File: config.mk
export PLATFORM = asap7
export DESIGN_NAME = pipe_reg
export DESIGN_NICKNAME = d
export VERILOG_FILES = /design/src/rtl/pipe_reg.sv
export SDC_FILE = /design/constraint.sdc
export NUM_CORES = 1
export LEC_CHECK = 0
export BUFFER_PORTS_ARGS = -buffer_cell BUFx2_ASAP7_75t_R
export CORE_MARGIN = 1
export CORE_UTILIZATION = 56
export CORNER = TC
export DETAILED_ROUTE_END_ITERATION = 10
export PLACE_DENSITY = 0.82
export SLEW_MARGIN = 20
export SYNTH_ARGS = -nofsm -noshare
export SYNTH_HDL_FRONTEND = slang
export SYNTH_SLANG_ARGS = --single-unit
File: constraint.sdc
# times in ps, capacitances in fF
create_clock -name clk -period 280 [get_ports clk]
set_input_delay 14 -clock clk [delete_from_list [all_inputs] [get_ports clk]]
set_output_delay 14 -clock clk [all_outputs]
set_load 5 [all_outputs]
File: src/rtl/pipe_reg.sv
// pipe_reg: elastic, parametrised pipeline register with valid/ready flow control,
// flush and occupancy count.
// Optional feature: define PIPE_REG_SKID_EN to add a one-entry skid register in
// front of stage 0, which decouples in_ready from out_ready.
module pipe_reg #(
  parameter int unsigned WIDTH  = 32,
  parameter int unsigned STAGES = 2
) (
  input  logic                          clk,
  input  logic                          rst,
  input  logic                          en,
  input  logic                          flush,
  input  logic                          in_valid,
  input  logic [WIDTH-1:0]              in_data,
  output logic                          in_ready,
  output logic                          out_valid,
  output logic [WIDTH-1:0]              out_data,
  input  logic                          out_ready,
  output logic [$clog2(STAGES+2)-1:0]   count
);

  localparam int unsigned CW = $clog2(STAGES + 2);

  // Stage 0 is the input side, STAGES-1 the output side.
  logic [STAGES-1:0] v_q;
  logic [WIDTH-1:0]  d_q [STAGES];

  logic              go;
  logic [STAGES-1:0] rdy;
  logic [STAGES-1:0] src_v;
  logic [WIDTH-1:0]  src_d [STAGES];

  // Source feeding stage 0 (input port, or the skid register when present).
  logic              head_v;
  logic [WIDTH-1:0]  head_d;
  logic              skid_cnt;

  assign go = en & ~flush;

  // Ready chain unrolled: a stage can load if any stage from it to the output is
  // empty, or the output is being taken. Equivalent to the rdy[i]=~v[i]|rdy[i+1]
  // recursion, written without a self-referencing vector.
  for (genvar i = 0; i < STAGES; i++) begin : g_rdy
    assign rdy[i] = go & (out_ready | ~(&v_q[STAGES-1:i]));
  end

  // Per-stage source selection.
  for (genvar i = 0; i < STAGES; i++) begin : g_src
    if (i == 0) begin : g_head
      assign src_v[i] = head_v;
      assign src_d[i] = head_d;
    end else begin : g_prev
      assign src_v[i] = v_q[i-1];
      assign src_d[i] = d_q[i-1];
    end
  end

`ifdef PIPE_REG_SKID_EN
  logic             sv_q;
  logic [WIDTH-1:0] sd_q;

  assign in_ready = ~sv_q & go;
  // A held skid entry always wins over the port; the port is not ready then anyway.
  assign head_v   = sv_q | in_valid;
  assign head_d   = sv_q ? sd_q : in_data;
  assign skid_cnt = sv_q;

  // Skid register: catch an accepted word that stage 0 cannot take, release it
  // as soon as stage 0 loads.
  always_ff @(posedge clk or posedge rst) begin
    if (rst) begin
      sv_q <= 1'b0;
      sd_q <= '0;
    end else if (en && flush) begin
      sv_q <= 1'b0;
    end else if (go) begin
      if (sv_q && rdy[0]) begin
        sv_q <= 1'b0;
      end else if (!sv_q && in_valid && !rdy[0]) begin
        sv_q <= 1'b1;
        sd_q <= in_data;
      end
    end
  end
`else
  assign in_ready = rdy[0];
  assign head_v   = in_valid;
  assign head_d   = in_data;
  assign skid_cnt = 1'b0;
`endif

  // Stage registers: load from the source when ready; flush kills valids but
  // keeps data; en low freezes everything.
  always_ff @(posedge clk or posedge rst) begin
    if (rst) begin
      v_q <= '0;
      for (int i = 0; i < int'(STAGES); i++) begin
        d_q[i] <= '0;
      end
    end else if (en && flush) begin
      v_q <= '0;
    end else begin
      for (int i = 0; i < int'(STAGES); i++) begin
        if (rdy[i]) begin
          v_q[i] <= src_v[i];
          d_q[i] <= src_d[i];
        end
      end
    end
  end

  assign out_valid = v_q[STAGES-1] & ~flush;
  assign out_data  = d_q[STAGES-1];

  // Occupancy: popcount of stage valids plus the skid entry.
  always_comb begin
    count = CW'(skid_cnt);
    for (int i = 0; i < int'(STAGES); i++) begin
      count = count + CW'(v_q[i]);
    end
  end

endmodule

File: asap7_excerpts/config.mk
# Excerpt of asap7/config.mk
# A value set with ?= is a default, which the design's own settings replace.
export DONT_USE_CELLS          = *x1p*_ASAP7* *xp*_ASAP7*
export DONT_USE_CELLS          += SDF* ICG*
export PLACE_DENSITY ?= 0.60
export MIN_ROUTING_LAYER       ?= M2
export MIN_CLK_ROUTING_LAYER   ?= M4
export MAX_ROUTING_LAYER       ?= M7
File: asap7_excerpts/tech.lef
# Excerpt of asap7/lef/asap7_tech_1x_201209.lef
LAYER M1
  TYPE ROUTING ;
  DIRECTION VERTICAL ;
  PITCH 0.036 ;
  WIDTH 0.018 ;
END M1
LAYER M2
  TYPE ROUTING ;
  DIRECTION HORIZONTAL ;
  WIDTH 0.018 ;
  PITCH 0.045 0.036 ;
END M2
LAYER M3
  TYPE ROUTING ;
  DIRECTION VERTICAL ;
  PITCH 0.036 ;
  WIDTH 0.018 ;
END M3
LAYER M4
  TYPE ROUTING ;
  DIRECTION HORIZONTAL ;
  PITCH 0.048 ;
  WIDTH 0.024 ;
END M4
LAYER M5
  TYPE ROUTING ;
  DIRECTION VERTICAL ;
  PITCH 0.048 ;
  WIDTH 0.024 ;
END M5
LAYER M6
  TYPE ROUTING ;
  DIRECTION HORIZONTAL ;
  PITCH 0.064 ;
  WIDTH 0.032 ;
END M6
LAYER M7
  TYPE ROUTING ;
  DIRECTION VERTICAL ;
  PITCH 0.064 ;
  WIDTH 0.032 ;
  TYPE ROUTING ;
  DIRECTION VERTICAL ;
END M7
# Excerpt of asap7/lef/asap7sc7p5t_28_R_1x_220121a.lef
SITE asap7sc7p5t
  CLASS CORE ;
  SIZE 0.054 BY 0.270 ;
END asap7sc7p5t
File: asap7_excerpts/setRC.tcl
# Excerpt of asap7/setRC.tcl
# Resistance in kohm and capacitance in fF, per um of wire. Final timing uses extracted values instead.
set_layer_rc -layer M2 -resistance 4.62311E-02 -capacitance 1.84542E-01
set_layer_rc -layer M3 -resistance 3.63251E-02 -capacitance 1.53955E-01
set_layer_rc -layer M4 -resistance 2.03083E-02 -capacitance 1.89434E-01
set_layer_rc -layer M5 -resistance 1.93005E-02 -capacitance 1.71593E-01
set_layer_rc -layer M6 -resistance 1.18619E-02 -capacitance 1.76146E-01
set_layer_rc -layer M7 -resistance 1.25311E-02 -capacitance 1.47030E-01
set_wire_rc -signal -resistance 3.23151E-02 -capacitance 1.73323E-01
set_wire_rc -clock -resistance 5.13971E-02 -capacitance 1.44549E-01
File: asap7_excerpts/cells.lib
/* An excerpt, not the whole library; the values are those that the flow read. It holds, for a
   selection of cell families, the type with the most total area after synthesis of the first run.
   It also covers part of the worst setup path after synthesis of the first run. Some of that path's
   arcs have their delay table, with only the index points near the path's slews and loads. All
   files have the units and conditions of the first. Everything else is left out. */
/* asap7/lib/NLDM/asap7sc7p5t_AO_RVT_TT_nldm_211120.lib.gz */
library (asap7sc7p5t_AO_RVT_TT_nldm_211120) {
  delay_model : table_lookup;
  capacitive_load_unit (1,ff);
  leakage_power_unit : "1pW";
  time_unit : "1ps";
  voltage_unit : "1V";
  input_threshold_pct_fall : 50;
  input_threshold_pct_rise : 50;
  nom_temperature : 25;
  nom_voltage : 0.7;
  output_threshold_pct_fall : 50;
  output_threshold_pct_rise : 50;
  slew_lower_threshold_pct_fall : 10;
  slew_lower_threshold_pct_rise : 10;
  slew_upper_threshold_pct_fall : 90;
  slew_upper_threshold_pct_rise : 90;
  operating_conditions (PVT_0P7V_25C) {
    process : 1;
    temperature : 25;
    voltage : 0.7;
  }
  cell (AOI21x1_ASAP7_75t_R) {
    area : 0.11664;
    leakage_power () {
      value : 126.959;
    }
    pin (Y) {
      direction : output;
      function : "(!A1 * !B) + (!A2 * !B)";
    }
    pin (A1) {
      direction : input;
      capacitance : 1.11252;
    }
    pin (A2) {
      direction : input;
      capacitance : 0.963289;
    }
    pin (B) {
      direction : input;
      capacitance : 1.13437;
    }
  }
}
/* asap7/lib/NLDM/asap7sc7p5t_INVBUF_RVT_TT_nldm_220122.lib.gz */
library (asap7sc7p5t_INVBUF_RVT_TT_nldm_211120) {
  lu_table_template (delay_template_7x7_x1) {
    variable_1 : input_net_transition;
    variable_2 : total_output_net_capacitance;
  }
  cell (BUFx2_ASAP7_75t_R) {
    area : 0.0729;
    leakage_power () {
      value : 136.426;
    }
    pin (Y) {
      direction : output;
      function : "A";
    }
    pin (A) {
      direction : input;
      capacitance : 0.534279;
    }
  }
  cell (BUFx6f_ASAP7_75t_R) {
    area : 0.1458;
    pin (Y) {
      direction : output;
      function : "A";
      timing () {
        related_pin : "A";
        timing_sense : positive_unate;
        timing_type : combinational;
        cell_fall (delay_template_7x7_x1) {
          index_1 ("10, 20, 40, 80");
          index_2 ("2.88, 5.76, 11.52, 23.04");
          values ( \
            "17.6858, 19.9362, 23.7036, 30.4251", \
            "21.2604, 23.4789, 27.2467, 33.9522", \
            "27.2737, 29.6023, 33.501, 40.2615", \
            "35.5785, 38.1133, 42.1747, 49.1103" \
          );
        }
      }
    }
    pin (A) {
      direction : input;
      capacitance : 1.20287;
    }
  }
}
/* asap7/lib/NLDM/asap7sc7p5t_OA_RVT_TT_nldm_211120.lib.gz */
library (asap7sc7p5t_OA_RVT_TT_nldm_211120) {
  lu_table_template (delay_template_7x7_x1) {
    variable_1 : input_net_transition;
    variable_2 : total_output_net_capacitance;
  }
  cell (OA211x2_ASAP7_75t_R) {
    area : 0.11664;
    pin (Y) {
      direction : output;
      function : "(A1 * B * C) + (A2 * B * C)";
      timing () {
        related_pin : "A2";
        timing_sense : positive_unate;
        timing_type : combinational;
        cell_fall (delay_template_7x7_x1) {
          index_1 ("5, 10");
          index_2 ("1.44, 2.88, 5.76");
          values ( \
            "31.5578, 35.5282, 41.8861", \
            "32.887, 36.8456, 43.1907" \
          );
        }
      }
    }
    pin (A1) {
      direction : input;
      capacitance : 0.488092;
    }
    pin (A2) {
      direction : input;
      capacitance : 0.516908;
    }
    pin (B) {
      direction : input;
      capacitance : 0.393812;
    }
    pin (C) {
      direction : input;
      capacitance : 0.404454;
    }
  }
  cell (OA21x2_ASAP7_75t_R) {
    area : 0.10206;
    leakage_power () {
      value : 177.822;
    }
    pin (Y) {
      direction : output;
      function : "(A1 * B) + (A2 * B)";
      timing () {
        related_pin : "A2";
        timing_sense : positive_unate;
        timing_type : combinational;
        cell_fall (delay_template_7x7_x1) {
          index_1 ("5, 10, 20");
          index_2 ("1.44, 2.88");
          values ( \
            "23.7496, 27.2029", \
            "25.1128, 28.5773", \
            "28.2634, 31.7266" \
          );
        }
      }
    }
    pin (A1) {
      direction : input;
      capacitance : 0.554684;
    }
    pin (A2) {
      direction : input;
      capacitance : 0.584891;
    }
    pin (B) {
      direction : input;
      capacitance : 0.572654;
    }
  }
}
/* asap7/lib/NLDM/asap7sc7p5t_SEQ_RVT_TT_nldm_220123.lib */
library (asap7sc7p5t_SEQ_RVT_TT_nldm_220123) {
  lu_table_template (delay_template_7x7) {
    variable_1 : input_net_transition;
    variable_2 : total_output_net_capacitance;
  }
  cell (DFFASRHQNx1_ASAP7_75t_R) {
    area : 0.37908;
    leakage_power () {
      value : 288.555;
    }
    pin (QN) {
      direction : output;
      function : "IQN";
      timing () {
        related_pin : "CLK";
        timing_sense : non_unate;
        timing_type : rising_edge;
        cell_fall (delay_template_7x7) {
          index_1 ("5, 10, 20");
          index_2 ("0.72, 1.44, 2.88");
          values ( \
            "52.3163, 58.133, 67.2161", \
            "54.0278, 59.8579, 68.9454", \
            "57.3852, 63.2169, 72.3062" \
          );
        }
      }
    }
    pin (CLK) {
      direction : input;
      capacitance : 0.462899;
    }
    pin (D) {
      direction : input;
      capacitance : 0.561679;
    }
    pin (RESETN) {
      direction : input;
      capacitance : 0.73979;
    }
    pin (SETN) {
      direction : input;
      capacitance : 1.07945;
    }
    ff (IQN,IQNN) {
      clear : "!SETN";
      clocked_on : "CLK";
      next_state : "!D";
      preset : "!RESETN";
    }
  }
}
/* asap7/lib/NLDM/asap7sc7p5t_SIMPLE_RVT_TT_nldm_211120.lib.gz */
library (asap7sc7p5t_SIMPLE_RVT_TT_nldm_211120) {
  lu_table_template (delay_template_7x7_x1) {
    variable_1 : input_net_transition;
    variable_2 : total_output_net_capacitance;
  }
  cell (OR2x2_ASAP7_75t_R) {
    area : 0.08748;
    pin (Y) {
      direction : output;
      function : "(A) + (B)";
      timing () {
        related_pin : "A";
        timing_sense : positive_unate;
        timing_type : combinational;
        cell_fall (delay_template_7x7_x1) {
          index_1 ("10, 20");
          index_2 ("1.44, 2.88, 5.76");
          values ( \
            "24.6665, 28.09, 33.7801", \
            "27.2694, 30.695, 36.3814" \
          );
        }
      }
    }
    pin (A) {
      direction : input;
      capacitance : 0.506717;
    }
    pin (B) {
      direction : input;
      capacitance : 0.520764;
    }
  }
}
## The excerpt's cells in the synthesized netlist of the first run

Cells by type:

| cell | number | area of all instances (um^2) |
|---|---|---|
| DFFASRHQNx1 | 66 | 25.019 |
| AOI21x1 | 33 | 3.849 |
| BUFx2 | 52 | 3.791 |
| OA21x2 | 33 | 3.368 |
| BUFx6f | 5 | 0.729 |
| OA211x2 | 1 | 0.117 |
| OR2x2 | 1 | 0.087 |
| other types (13) | 145 | 11.095 |
| total | 336 | 48.056 |

## Cell delays on the worst setup path before layout of the first run

Ideal clock, no wire load.

- Path type: reg2reg
- Clock arrival at the launching flip-flop: 0.0 ps

Arcs:

| cell | arc | edges | input slew (ps) | load capacitance (fF) | arc delay (ps) | output arrival (ps) |
|---|---|---|---|---|---|---|
| DFFASRHQNx1 | CLK to QN | rise to fall | 0.0 | 1.20 | 54.5 | 54.5 |
| BUFx6f | A to Y | fall to fall | 25.6 | 5.84 | 25.2 | 79.7 |
| OR2x2 | A to Y | fall to fall | 11.7 | 1.20 | 24.6 | 104.3 |
| BUFx6f | A to Y | fall to fall | 10.4 | 4.38 | 19.0 | 123.3 |
| OA211x2 | A2 to Y | fall to fall | 9.7 | 1.20 | 32.1 | 155.4 |
| BUFx6f | A to Y | fall to fall | 14.8 | 6.50 | 22.1 | 177.6 |
| BUFx6f | A to Y | fall to fall | 12.1 | 5.85 | 20.8 | 198.3 |
| OA21x2 | A2 to Y | fall to fall | 11.4 | 0.56 | 23.4 | 221.7 |

- Data arrival time: 221.7 ps
- Required time: 271.7 ps
- Slack: 49.9 ps

==> results of run 1 <==
-- power groups by stage --
stage | sequential [mW] | clock [mW] | combinational, mW
after CTS | 0.356 | 0.177 | 0.236
after global placement | 0.363 | 0 | 0.221
after detailed placement | 0.365 | 0 | 0.223
after floorplan | 0.359 | 0 | 0.205
after global routing | 0.359 | 0.186 | 0.248
final | 0.355 | 0.177 | 0.237
-- path summary, 6_finish.rpt --
| kind | start | to | slack, ps | cells after the start |
|---|---|---|---|---|
| max in group asynchronous | rst | d_q[42]$_DFFE_PP0P_ | 180 | 7 |
| setup / recovery | v_q[1]$_DFFE_PP0P_ | in_ready | 36 | 3 |
| hold reg to reg | out_data[18]$_DFFE_PP0P_ | out_data[18]$_DFFE_PP0P_ | 56 | 1 |
| min in group asynchronous | rst | out_data[3]$_DFFE_PP0P_ | 18 | 6 |
| setup reg to reg | v_q[0]$_DFFE_PP0P_ | d_q[53]$_DFFE_PP0P_ | 54 | 5 |
| hold / removal | in_data[3] | d_q[35]$_DFFE_PP0P_ | 10 | 4 |
-- worst max-delay path, cell delays in order (launching register included) --
cell and delay (ps):
DFFASRHQNx1 65, OR2x2 33, OA211x2 38, BUFx2 31
-- cells by family (layout without fill, tap and decap cells) --
logic type      count (synthesis)  after routing  share of synthesized area
compound gates                 69             70                      0.157
xor+xnor                        1              1                    0.00334
buf+inv                       129            213                      0.168
flops                          66             66                      0.521
other cells                     1             66                   0.000910
simple gates                   70             70                      0.150
-- registers in the layout (all words and copies together), names as in the netlist --
register,count
d_q,32
out_data,32
v_q,2
-- area by class of cell --
| class | count | area [um2] | share of cell area |
|---|---|---|---|
| sequential | 66 | 25.0 | 0.422 |
| multi-input combinational | 141 | 15.0 | 0.254 |
| timing repair buffer | 130 | 9.93 | 0.167 |
| inverter | 67 | 2.95 | 0.0497 |
| tie | 66 | 2.89 | 0.0487 |
| tap | 68 | 1.98 | 0.0334 |
| clock buffer | 15 | 1.43 | 0.0241 |
| clock inverter | 1 | 0.0729 | 0.00123 |
-- per-layer routing --
metal / vias up / share of wire
M5: 2 / 0.044
M2: 1799 / 0.33
M3: 269 / 0.50
M6: 0 / 0
M1: 1311 / -
M7: - / 0
M4: 55 / 0.13
-- through the flow --
stage | setup slack (ps) | utilization | hold slack [ps] | area (um2)
finish | 36.0 | 0.700 | 10.3 | 59.3
detailed placement | 46.0 | 0.641 | 36.9 | 54.4
global placement | 48.8 | 0.641 | 36.6 | 54.4
global route | 27.1 | 0.700 | 4.56 | 59.3
CTS | 5.08 | 0.697 | 1.50 | 59.1
floorplan | 49.9 | - | 24.1 | 50.9
-- cell usage after synthesis --
library cell,n,area [um2]
AND4x1,32,3.27
AO32x1,1,0.117
AOI21x1,33,3.85
BUFx12f,1,0.262
BUFx2,52,3.79
BUFx3,4,0.350
BUFx6f,5,0.729
DFFASRHQNx1,66,25.0
INVx1,67,2.93
NAND3x1,1,0.160
NOR2x1,2,0.175
NOR3x1,1,0.160
OA211x2,1,0.117
OA21x2,33,3.37
OAI21x1,1,0.117
OR2x2,1,0.0875
OR3x1,1,0.0875
OR4x1,32,3.27
TIEHIx1,1,0.0437
XOR2x2,1,0.160
-- repair_timing --
action / CTS / global route
hold buffers: 41 / 1
gates resized for setup: 0 / 0
pin swaps: 1 / 0
endpoints found under the hold margin: 54 / 6
setup buffers: 1 / 2
gates cloned: 1 / 0
endpoints found under the setup margin: 1 / 1
==> results by group, run 1 <==
Status
  • Outcome: complete, no violations

Power and ir drop
  • P_int: 498 uW
  • P_leak: 39.2 nW
  • Share of power burned in registers: 0.462
  • Clk pwr share: 0.230
  • Pwr Total: 769 uW
  • Pwr Density: 13000 nW/um2
  • Sw Ratio: 0.352
  • Sw power: 271 uW
  • Comb pwr share: 0.308
  • Maximum vdd drop: 0.00366 V

Synth
  • Gate Count Post-Synth: 336
  • YS warnings: 1
  • Synthesized area: 48.1 um2
  • FF+latch count, synth: 66
  • Unique masters post-synth: 20
  • Post-synthesis sequential area ratio: 0.521
  • Average size of a mapped cell: 0.143 um2

Routing
  • Routed via count: 3436
  • M4 Routed Length: 123 um
  • Post-DRT Antenna Nets: 0
  • Total routed wirelength: 963 um
  • Vias per inst: 6.20
  • M3 wire length: 477 um
  • Residual DRC: 0
  • Initial DRC count: 58
  • Wire per inst: 1.74 um
  • M2 wire length: 319 um
  • TritonRoute pass-1 iters: 4

Timing
  • Final Cycle Share: 0.872
  • Setup TNS: 0 ps
  • Hold Fails Final Rpt: 0
  • Final min period: 244 ps
  • Worst Tran Pin Value: 99.0 ps
  • Final setup vio count: 0
  • Clock Skews: 5.15 ps
  • Count of pins over their slew limit: 0
  • Rel. slew slack: 0.691
  • Fmax: 4100 MHz
  • RSZ-0062 raised after global routing: false

Job
  • Max Cap Viol: 0

Place
  • Dpl hpwl: 644 um
  • GP Congestion: 0.549
  • Port bufs: 73
  • Dpl cells: 492

CTS
  • Clk Latency, worst-skew pair: 62 ps
  • Root Driver: BUFx2
  • CTS tree: done
  • Total CTS buffers: 9
  • Reg clk slew, reported paths: 32 ps
  • Clk sinks: 66
  • Htree depth: 3
  • CTS max path bufs: 2

Setup path
  • Worst EP arrival: 230 ps
  • Critical path fanouts, max: 4
  • Crit end category: primary output
  • CP Class: reg2out
  • Worst setup SP type: register
  • Worst EP required: 266 ps

Floorplanning
  • Die Y-Extent: 11.3 um
  • Core area: 84.8 um2
  • Die Area: 127 um2
  • # rows: 34
  • Initial Util: 0.567
  • Num ports: 74
  • Die span in x: 11.3 um

Hold path
  • Worst Hold Class: in2reg

Final layout
  • Commonest cells after routing, fill and taps aside: 127 x BUFx2, 66 x INVx1, 66 x DFFASRHQNx1, 66 x TIEHIx1
  • Layout cell share with drive strength beyond 1: 0.379
  • Final Net Count: 519
  • FILL cells: 424
  • Post-Layout Cell Count: 554
  • Most common cell after layout, fill and taps aside: BUFx2
  • P&R area growth vs syn: 23.4%
  • N_diodes: 0

Global route
  • Grt M3 use: 0.192
  • GR Layer Usage M4: 0.0420
  • Maximum number of pins on one net before global-route repair: 47
  • Number of global-route vias before repair: 3350
  • GRT Max-Usage Layer: M2
  • First-pass GRT wire length: 1570 um
  • GRT overflow: 0
  • Gr usage total: 0.0988
  • M2 Resource Use GR: 0.218
Note: power is estimated with default switching activity, not from simulation.
==> run 2: changes to the inputs <==
--- a/config.mk
+++ b/config.mk
@@ -11,6 +11,7 @@
 export CORNER = TC
 export DETAILED_ROUTE_END_ITERATION = 10
 export PLACE_DENSITY = 0.82
+export SETUP_SLACK_MARGIN = 40.0
 export SLEW_MARGIN = 20
 export SYNTH_ARGS = -nofsm -noshare
 export SYNTH_HDL_FRONTEND = slang
==> run 2 against run 1 <==
Compared with the run above:
- global-route usage about the same
- power increased by 0.46%
- first-iteration DRC count increased by 28%
- via count increased by 0.26%
- sequential cell count unchanged
==> results by group, run 2 (synthesis gave the netlist of run 1 again) <==
Power and ir drop
  • P_int: 501 uW (+0.52%)
  • Pwr Density: 12900 nW/um2 (-0.18%)
  • Sw power: 272 uW (+0.35%)
  • Clk pwr share: 0.230 (about the same)
  • Share of power burned in registers: 0.460 (-0.002)
  • Pwr Total: 773 uW (+0.46%)
  • Sw Ratio: 0.352 (-0.000397)
  • Maximum vdd drop: 0.00372 V (+1.6%)
  • Comb pwr share: 0.310 (+0.002)
  • P_leak: 40.0 nW (+2.1%)

Routing
  • Initial DRC count: 74 (+28%)
  • Post-DRT Antenna Nets: 0 (unchanged)
  • Residual DRC: 0 (unchanged)
  • Vias per inst: 6.20 (about the same)
  • Routed via count: 3445 (+0.26%)
  • TritonRoute pass-1 iters: 4 (unchanged)
  • Wire per inst: 1.74 um (+0.26%)
  • M3 wire length: 476 um (-0.21%)
  • M4 Routed Length: 132 um (+7.3%)
  • M2 wire length: 318 um (-0.31%)
  • Total routed wirelength: 969 um (+0.62%)

Timing
  • Setup TNS: 0 ps (unchanged)
  • RSZ-0062 raised after global routing: true
  • Final Cycle Share: 0.840 (-0.0313)
  • Rel. slew slack: 0.693 (+0.00229)
  • Final setup vio count: 0 (unchanged)
  • Worst Tran Pin Value: 98.3 ps (-0.732 ps)
  • Fmax: 4250 MHz (+3.7%)
  • Count of pins over their slew limit: 0 (unchanged)
  • Hold Fails Final Rpt: 0 (unchanged)
  • Final min period: 235 ps (-8.76 ps)
  • Clock Skews: 5.44 ps (+0.288 ps)

Status
  • Outcome: complete, no violations

Floorplanning
  • Die span in x: 11.3 um (unchanged)
  • # rows: 34 (unchanged)
  • Core area: 84.8 um2 (unchanged)
  • Die Area: 127 um2 (unchanged)
  • Initial Util: 0.567 (unchanged)
  • Num ports: 74 (unchanged)
  • Die Y-Extent: 11.3 um (unchanged)

Place
  • GP Congestion: 0.549 (unchanged)
  • Dpl cells: 492 (unchanged)
  • Dpl hpwl: 644 um (unchanged)
  • Placed cell area: 54.4 um2 (unchanged)
  • Port bufs: 73 (unchanged)

Final layout
  • Layout cell share with drive strength beyond 1: 0.381 (+0.00255)
  • N_diodes: 0 (unchanged)
  • Most common cell after layout, fill and taps aside: BUFx2
  • Post-route cell area: 59.7 um2 (+0.64%)
  • Final Net Count: 521 (+0.39%)
  • FILL cells: 419 (-1.2%)
  • Commonest cells after routing, fill and taps aside: 125 x BUFx2, 66 x INVx1, 66 x DFFASRHQNx1, 66 x TIEHIx1
  • P&R area growth vs syn: 24.2%
  • FF+latch area: 25.0 um2 (unchanged)
  • Multi-input gate area: 15.0 um2 (unchanged)
  • Post-Layout Cell Count: 556 (+0.36%)

Setup path
  • Worst flop-to-flop path endpoint: v_q[0]$_DFFE_PP0P_
  • Crit end category: register
  • Worst reg2reg startpoint: v_q[1]$_DFFE_PP0P_
  • CP Class: reg2reg
  • Crit. Startpoint: v_q[1]$_DFFE_PP0P_
  • R2r setup slk: 45 ps (-9 ps)
  • Worst EP required: 330 ps (+64 ps)
  • Worst EP arrival: 285 ps (+55 ps)
  • Critical path fanouts, max: 7 (+3)
  • R2R cell count: 5 (unchanged)
  • Worst setup SP type: register

Global route
  • GRT overflow: 0 (unchanged)
  • Maximum number of pins on one net before global-route repair: 47 (unchanged)
  • First-pass GRT wire length: 1570 um (+0.25%)
  • Number of global-route vias before repair: 3349 (-0.030%)
  • Gr usage total: 0.0991 (+0.000286)

Hold path
  • Min-delay src: in_data[3]
  • Worst Hold Depth: 4 (unchanged)
  • Worst Hold Class: in2reg
  • Hold endpoint: d_q[35]$_DFFE_PP0P_

CTS
  • Root Driver: BUFx2
  • Htree depth: 3 (unchanged)
  • Reg clk slew, reported paths: 33 ps (about the same)
  • Clk Latency, worst-skew pair: 63 ps (about the same)
  • CTS tree: done
  • Clk sinks: 66 (unchanged)
  • Total CTS buffers: 9 (unchanged)
  • CTS max path bufs: 2 (unchanged)

Job
  • Max Cap Viol: 0 (unchanged)
## run 2: cell count changes in the layout (fill, tap and decap cells not counted)
cell / previous run / this run
BUFx3: 11 / 12
BUFx6f: 4 / 7
BUFx2: 127 / 125
## run 2: per-stage QoR
step	hold WS, ps	setup slack [ps]	util
after floorplan	24.1	49.9	-
after global placement	36.6	48.8	0.641
after detailed placement	36.9	46.0	0.641
after CTS	1.50	42.4	0.698
after global routing	4.56	35.9	0.704
final	10.4	44.7	0.704
## run 2: area by class of cell
class | count | share of cell area
sequential | 66 | 0.419
multi-input combinational | 141 | 0.252
timing repair buffer | 132 | 0.173
inverter | 67 | 0.0493
tie | 66 | 0.0484
tap | 68 | 0.0332
clock buffer | 15 | 0.0239
clock inverter | 1 | 0.00122
## run 2: worst max path at each step
stage	end	slack [ps]	depth (start not counted)
2_1_floorplan	d_q[40]$_DFFE_PP0P_	50	7
3_3_place_gp	in_ready	49	2
3_5_place_dp	d_q[42]$_DFFE_PP0P_	46	2
4_1_cts	in_ready	42	3
5_1_grt	in_ready	36	3
6_report	v_q[0]$_DFFE_PP0P_	45	5
## run 2: what timing repair did
action / CTS / global route
hold buffers: 41 / 1
cloned: 1 / 0
endpoints found under the setup margin: 2 / 2
setup buffers: 2 / 3
gates resized for setup: 1 / 4
pin swaps: 1 / 1
endpoints found under the hold margin: 54 / 6
## run 2: power groups by stage
stage	sequential [mW]	clock, mW	combinational [mW]
2_1_floorplan	0.359	0	0.205
3_3_place_gp	0.363	0	0.221
3_5_place_dp	0.365	0	0.223
4_1_cts	0.356	0.177	0.237
5_1_grt	0.359	0.186	0.251
6_report	0.355	0.177	0.240
## run 2: worst max-delay path: stages, from the launching register on
cell and delay (ps):
DFFASRHQNx1 65, OR2x2 32, BUFx6f 19, NAND3x1 45, AO32x1 42, BUFx2 20
## run 2: layer usage
layer  GRT usage  up-vias  part of all wire
M5        0.0372        2             0.042
M2         0.221     1802              0.33
M7             0        -                 0
M3         0.191      276              0.49
M1             -     1315                 -
M4        0.0420       50              0.14
M6             0        0                 0
==> run 3: changes to the inputs <==
--- a/config.mk
+++ b/config.mk
@@ -5,12 +5,13 @@
 export SDC_FILE = /design/constraint.sdc
 export NUM_CORES = 1
 export LEC_CHECK = 0
+export ABC_AREA = 1
 export BUFFER_PORTS_ARGS = -buffer_cell BUFx2_ASAP7_75t_R
 export CORE_MARGIN = 1
-export CORE_UTILIZATION = 56
+export CORE_UTILIZATION = 52
 export CORNER = TC
 export DETAILED_ROUTE_END_ITERATION = 10
-export PLACE_DENSITY = 0.82
+export PLACE_DENSITY = 0.79
 export SETUP_SLACK_MARGIN = 40.0
 export SLEW_MARGIN = 20
 export SYNTH_ARGS = -nofsm -noshare
==> constraint.sdc (replaced) <==
# times in ps, capacitances in fF
create_clock -name clk -period 214 [get_ports clk]
set_input_delay 10.7 -clock clk [delete_from_list [all_inputs] [get_ports clk]]
set_output_delay 10.7 -clock clk [all_outputs]
set_load 5 [all_outputs]
==> run 3 against run 2 <==
Compared with the run above:
- the run now ends with setup timing unresolved
- clock-buffer cell count decreased by 1
- clock skew increased by 1.8 ps
- sequential power increased by 21%
- critical path type unchanged
==> results by group, run 3 <==
Status
  • Outcome: complete, but fails checks
  • Violated checks: setup timing

Floorplanning
  • Num ports: 74 (unchanged)
  • # rows: 37 (+8.8%)
  • Die Y-Extent: 12.3 um (+9.1%)
  • Die Area: 151 um2 (+19%)
  • Initial Util: 0.538 (-0.0294)
  • Die span in x: 12.3 um (+9.1%)
  • Core area: 102 um2 (+21%)

Synth
  • Cell taking the most area after synthesis: DFFASRHQNx1
  • Synth Flop Type: DFFASRHQNx1
  • Adder-cell share of the synthesized area: 0 (unchanged)
  • Synthesized area: 55.1 um2 (+15%)
  • Synth top area share: 0.454 (-0.0665)
  • Unique masters post-synth: 18 (-10%)
  • Most frequent cells after synthesis: 67 x INVx1, 66 x DFFASRHQNx1, 65 x NAND2x1
  • XOR/XNOR share of the synthesized area: 0.00291 (-0.000427)
  • YS warnings: 1 (unchanged)
  • Cell with the most instances after synthesis: INVx1
  • Async S/R FF share, synth: 1.00 (unchanged)
  • Gate Count Post-Synth: 401 (+19%)
  • Main combinational cell family by area after synthesis: compound AO/OA/AOI/OAI gates
  • Post-synthesis sequential area ratio: 0.454 (-0.0665)
  • Simple-Gate Fraction of Synth Area: 0.173 (+0.0227)
  • Average size of a mapped cell: 0.137 um2 (-3.9%)
  • Compound-Gate Fraction of Synth Area: 0.229 (+0.0712)
  • Synth area leaders: DFFASRHQNx1 45%, NAND2x1 10%, AOI211x1 10%, AOI21x1 7.4%, BUFx2 6.1%
  • FF+latch count, synth: 66 (unchanged)

Setup path
  • Worst reg2reg startpoint: v_q[1]$_DFFE_PP0P_
  • Worst path cell trace: NOR2x2 -> BUFx3 -> BUFx6f -> BUFx6f -> BUFx12f -> AOI211x1 -> NOR2x1
  • R2r setup slk: -32 ps (-76 ps)
  • CP Class: reg2reg
  • Crit end category: register
  • Worst EP arrival: 288 ps (+3 ps)
  • Worst flop-to-flop path endpoint: d_q[37]$_DFFE_PP0P_
  • Crit-path max cell delay: 76 ps (+11 ps)
  • R2R cell count: 7 (+2)
  • Critical-path top delay cell: DFFASRHQNx1
  • Worst setup SP type: register
  • Most used cell, CP: BUFx6f
  • Worst EP required: 256 ps (-73 ps)
  • Critical path fanouts, max: 6 (-1)

Place
  • Port bufs: 73 (unchanged)
  • Placed cell area: 63.4 um2 (+17%)
  • Dpl hpwl: 716 um (+11%)
  • GP Congestion: 0.514 (-6.4%)

Global route
  • GRT overflow: 0 (unchanged)
  • Gr usage total: 0.0913 (-0.00785)
  • First-pass GRT wire length: 1800 um (+14%)
  • Number of global-route vias before repair: 4024 (+20%)
  • Maximum number of pins on one net before global-route repair: 40 (-15%)

Final layout
  • Post-route cell area: 79.4 um2 (+33%)
  • Layout cell share with drive strength beyond 1: 0.425 (+0.0444)
  • Final Net Count: 685 (+31%)
  • Most common cell after layout, fill and taps aside: BUFx2
  • N_diodes: 0 (unchanged)
  • P&R area growth vs syn: 44.2%
  • Commonest cells after routing, fill and taps aside: 146 x BUFx2, 66 x INVx1, 66 x DFFASRHQNx1, 66 x TIEHIx1, 60 x BUFx3

Routing
  • M2 wire length: 375 um (+18%)
  • Initial DRC count: 45 (-39%)
  • Vias per inst: 5.87 (-5.3%)
  • Total routed wirelength: 1210 um (+25%)
  • M3 wire length: 674 um (+42%)
  • Max Used Layer: M5
  • Residual DRC: 0 (unchanged)
  • TritonRoute pass-1 iters: 3 (-1)
  • M4 Routed Length: 127 um (-3.8%)
  • Routed via count: 4256 (+24%)
  • Post-DRT Antenna Nets: 0 (unchanged)
  • Wire per inst: 1.67 um (-3.9%)

CTS
  • Root Driver: BUFx2
  • Reg clk slew, reported paths: 32 ps (about the same)
  • CTS tree: done
  • CTS max path bufs: 2 (unchanged)
  • Total CTS buffers: 9 (unchanged)
  • Htree depth: 3 (unchanged)
  • Clk Latency, worst-skew pair: 64 ps (about the same)
  • Clk sinks: 66 (unchanged)

Timing
  • Count of pins over their slew limit: 0 (unchanged)
  • Worst hold margin: 0.0309 ps (-10.3 ps)
  • Worst Tran Pin Value: 87.9 ps (-10.4 ps)
  • RSZ-0062 raised after global routing: true
  • Final Cycle Share: 1.15 (+0.307)
  • Rel. slew slack: 0.725 (+0.0324)
  • Hold Fails Final Rpt: 0 (unchanged)
  • Setup WS post-layout: -31.6 ps (-76.3 ps)
  • Fmax: 4070 MHz (-4.2%)
  • Final min period: 246 ps (+10.3 ps)
  • Clock Skews: 7.24 ps (+1.80 ps)
  • Final setup vio count: 70 (+70)

Power and ir drop
  • P_leak: 58.8 nW (+47%)
  • Pwr Density: 14500 nW/um2 (+12%)
  • Maximum vdd drop: 0.00582 V (+57%)

Job
  • Max Cap Viol: 0 (unchanged)

Hold path
  • Hold endpoint: d_q[49]$_DFFE_PP0P_
  • Worst Hold Depth: 5 (+1)
  • Worst Hold Class: in2reg
  • Min-delay src: in_data[17]
==> run 3: report_power, final <==
part	internal, mW	switching, mW	leakage [nW]
Clock	0.107	0.126	1.68
Sequential	0.397	0.0311	11.9
Combinational	0.220	0.273	45.2
==> run 3: area by class of cell <==
class / count / area [um2]
tie: 66 / 2.89
inverter: 70 / 3.16
sequential: 66 / 25.0
timing repair buffer: 227 / 21.0
fill: 441 / 23.1
clock inverter: 1 / 0.0729
clock buffer: 14 / 1.39
tap: 74 / 2.16
multi-input combinational: 207 / 23.7
==> run 3: worst max path at each step <==
stage | start | end | slack [ps] | cells past startpoint
3_5_place_dp | v_q[1]$_DFFE_PP0P_ | out_data[29]$_DFFE_PP0P_ | 2 | 5
6_report | v_q[1]$_DFFE_PP0P_ | d_q[37]$_DFFE_PP0P_ | -32 | 7
2_1_floorplan | v_q[1]$_DFFE_PP0P_ | d_q[40]$_DFFE_PP0P_ | -11 | 5
4_1_cts | v_q[1]$_DFFE_PP0P_ | in_ready | -24 | 5
5_1_grt | v_q[1]$_DFFE_PP0P_ | d_q[37]$_DFFE_PP0P_ | -38 | 7
3_3_place_gp | v_q[1]$_DFFE_PP0P_ | out_data[29]$_DFFE_PP0P_ | 9 | 5
==> run 3: per-layer routing <==
| layer | track usage | vias up |
|---|---|---|
| M3 | 0.204 | 261 |
| M6 | 0 | 0 |
| M2 | 0.184 | 2314 |
| M5 | 0.0272 | 0 |
| M4 | 0.0279 | 46 |
| M1 | - | 1635 |
| M7 | 0 | - |
==> run 3: repair_timing <==
item / 4_1_cts / 5_1_grt
pin swaps: 3 / 35
setup endpoints to repair: 102 / 102
hold endpoints to repair: 52 / 9
hold buffers: 89 / 9
resized for setup: 61 / 57
gates cloned: 1 / 6
setup buffers: 16 / 13
==> run 3: kinds of logic after synthesis <==
family,Yosys count
DFF,66
other,1
and+or+nand+nor,106
xor gates and xnor gates,1
AOI/OAI and AO/OA,100
buffers and inverters,127
==> run 3: metrics by stage <==
stage / worst slack [ps] / utilization / power [mW] / std cells / setup TNS (ps)
after floorplan: -10.6 / - / 0.759 / 466 / -568
after global placement: 8.87 / 0.618 / 0.801 / 576 / 0
after detailed placement: 2.23 / 0.618 / 0.806 / 576 / 0
after CTS: -24.0 / 0.726 / 1.10 / 697 / -339
after global routing: -37.9 / 0.775 / 1.19 / 725 / -1815
final: -31.6 / 0.775 / 1.16 / 725 / -1438
==> run 3: worst max-delay path, delay by kind of cell (launching register included) <==
family	cells	cell delay [ps]
AO/OA/AOI/OAI	1	22
buffers and inverters	4	84
flip-flops	1	76
AND/OR/NAND/NOR	2	40
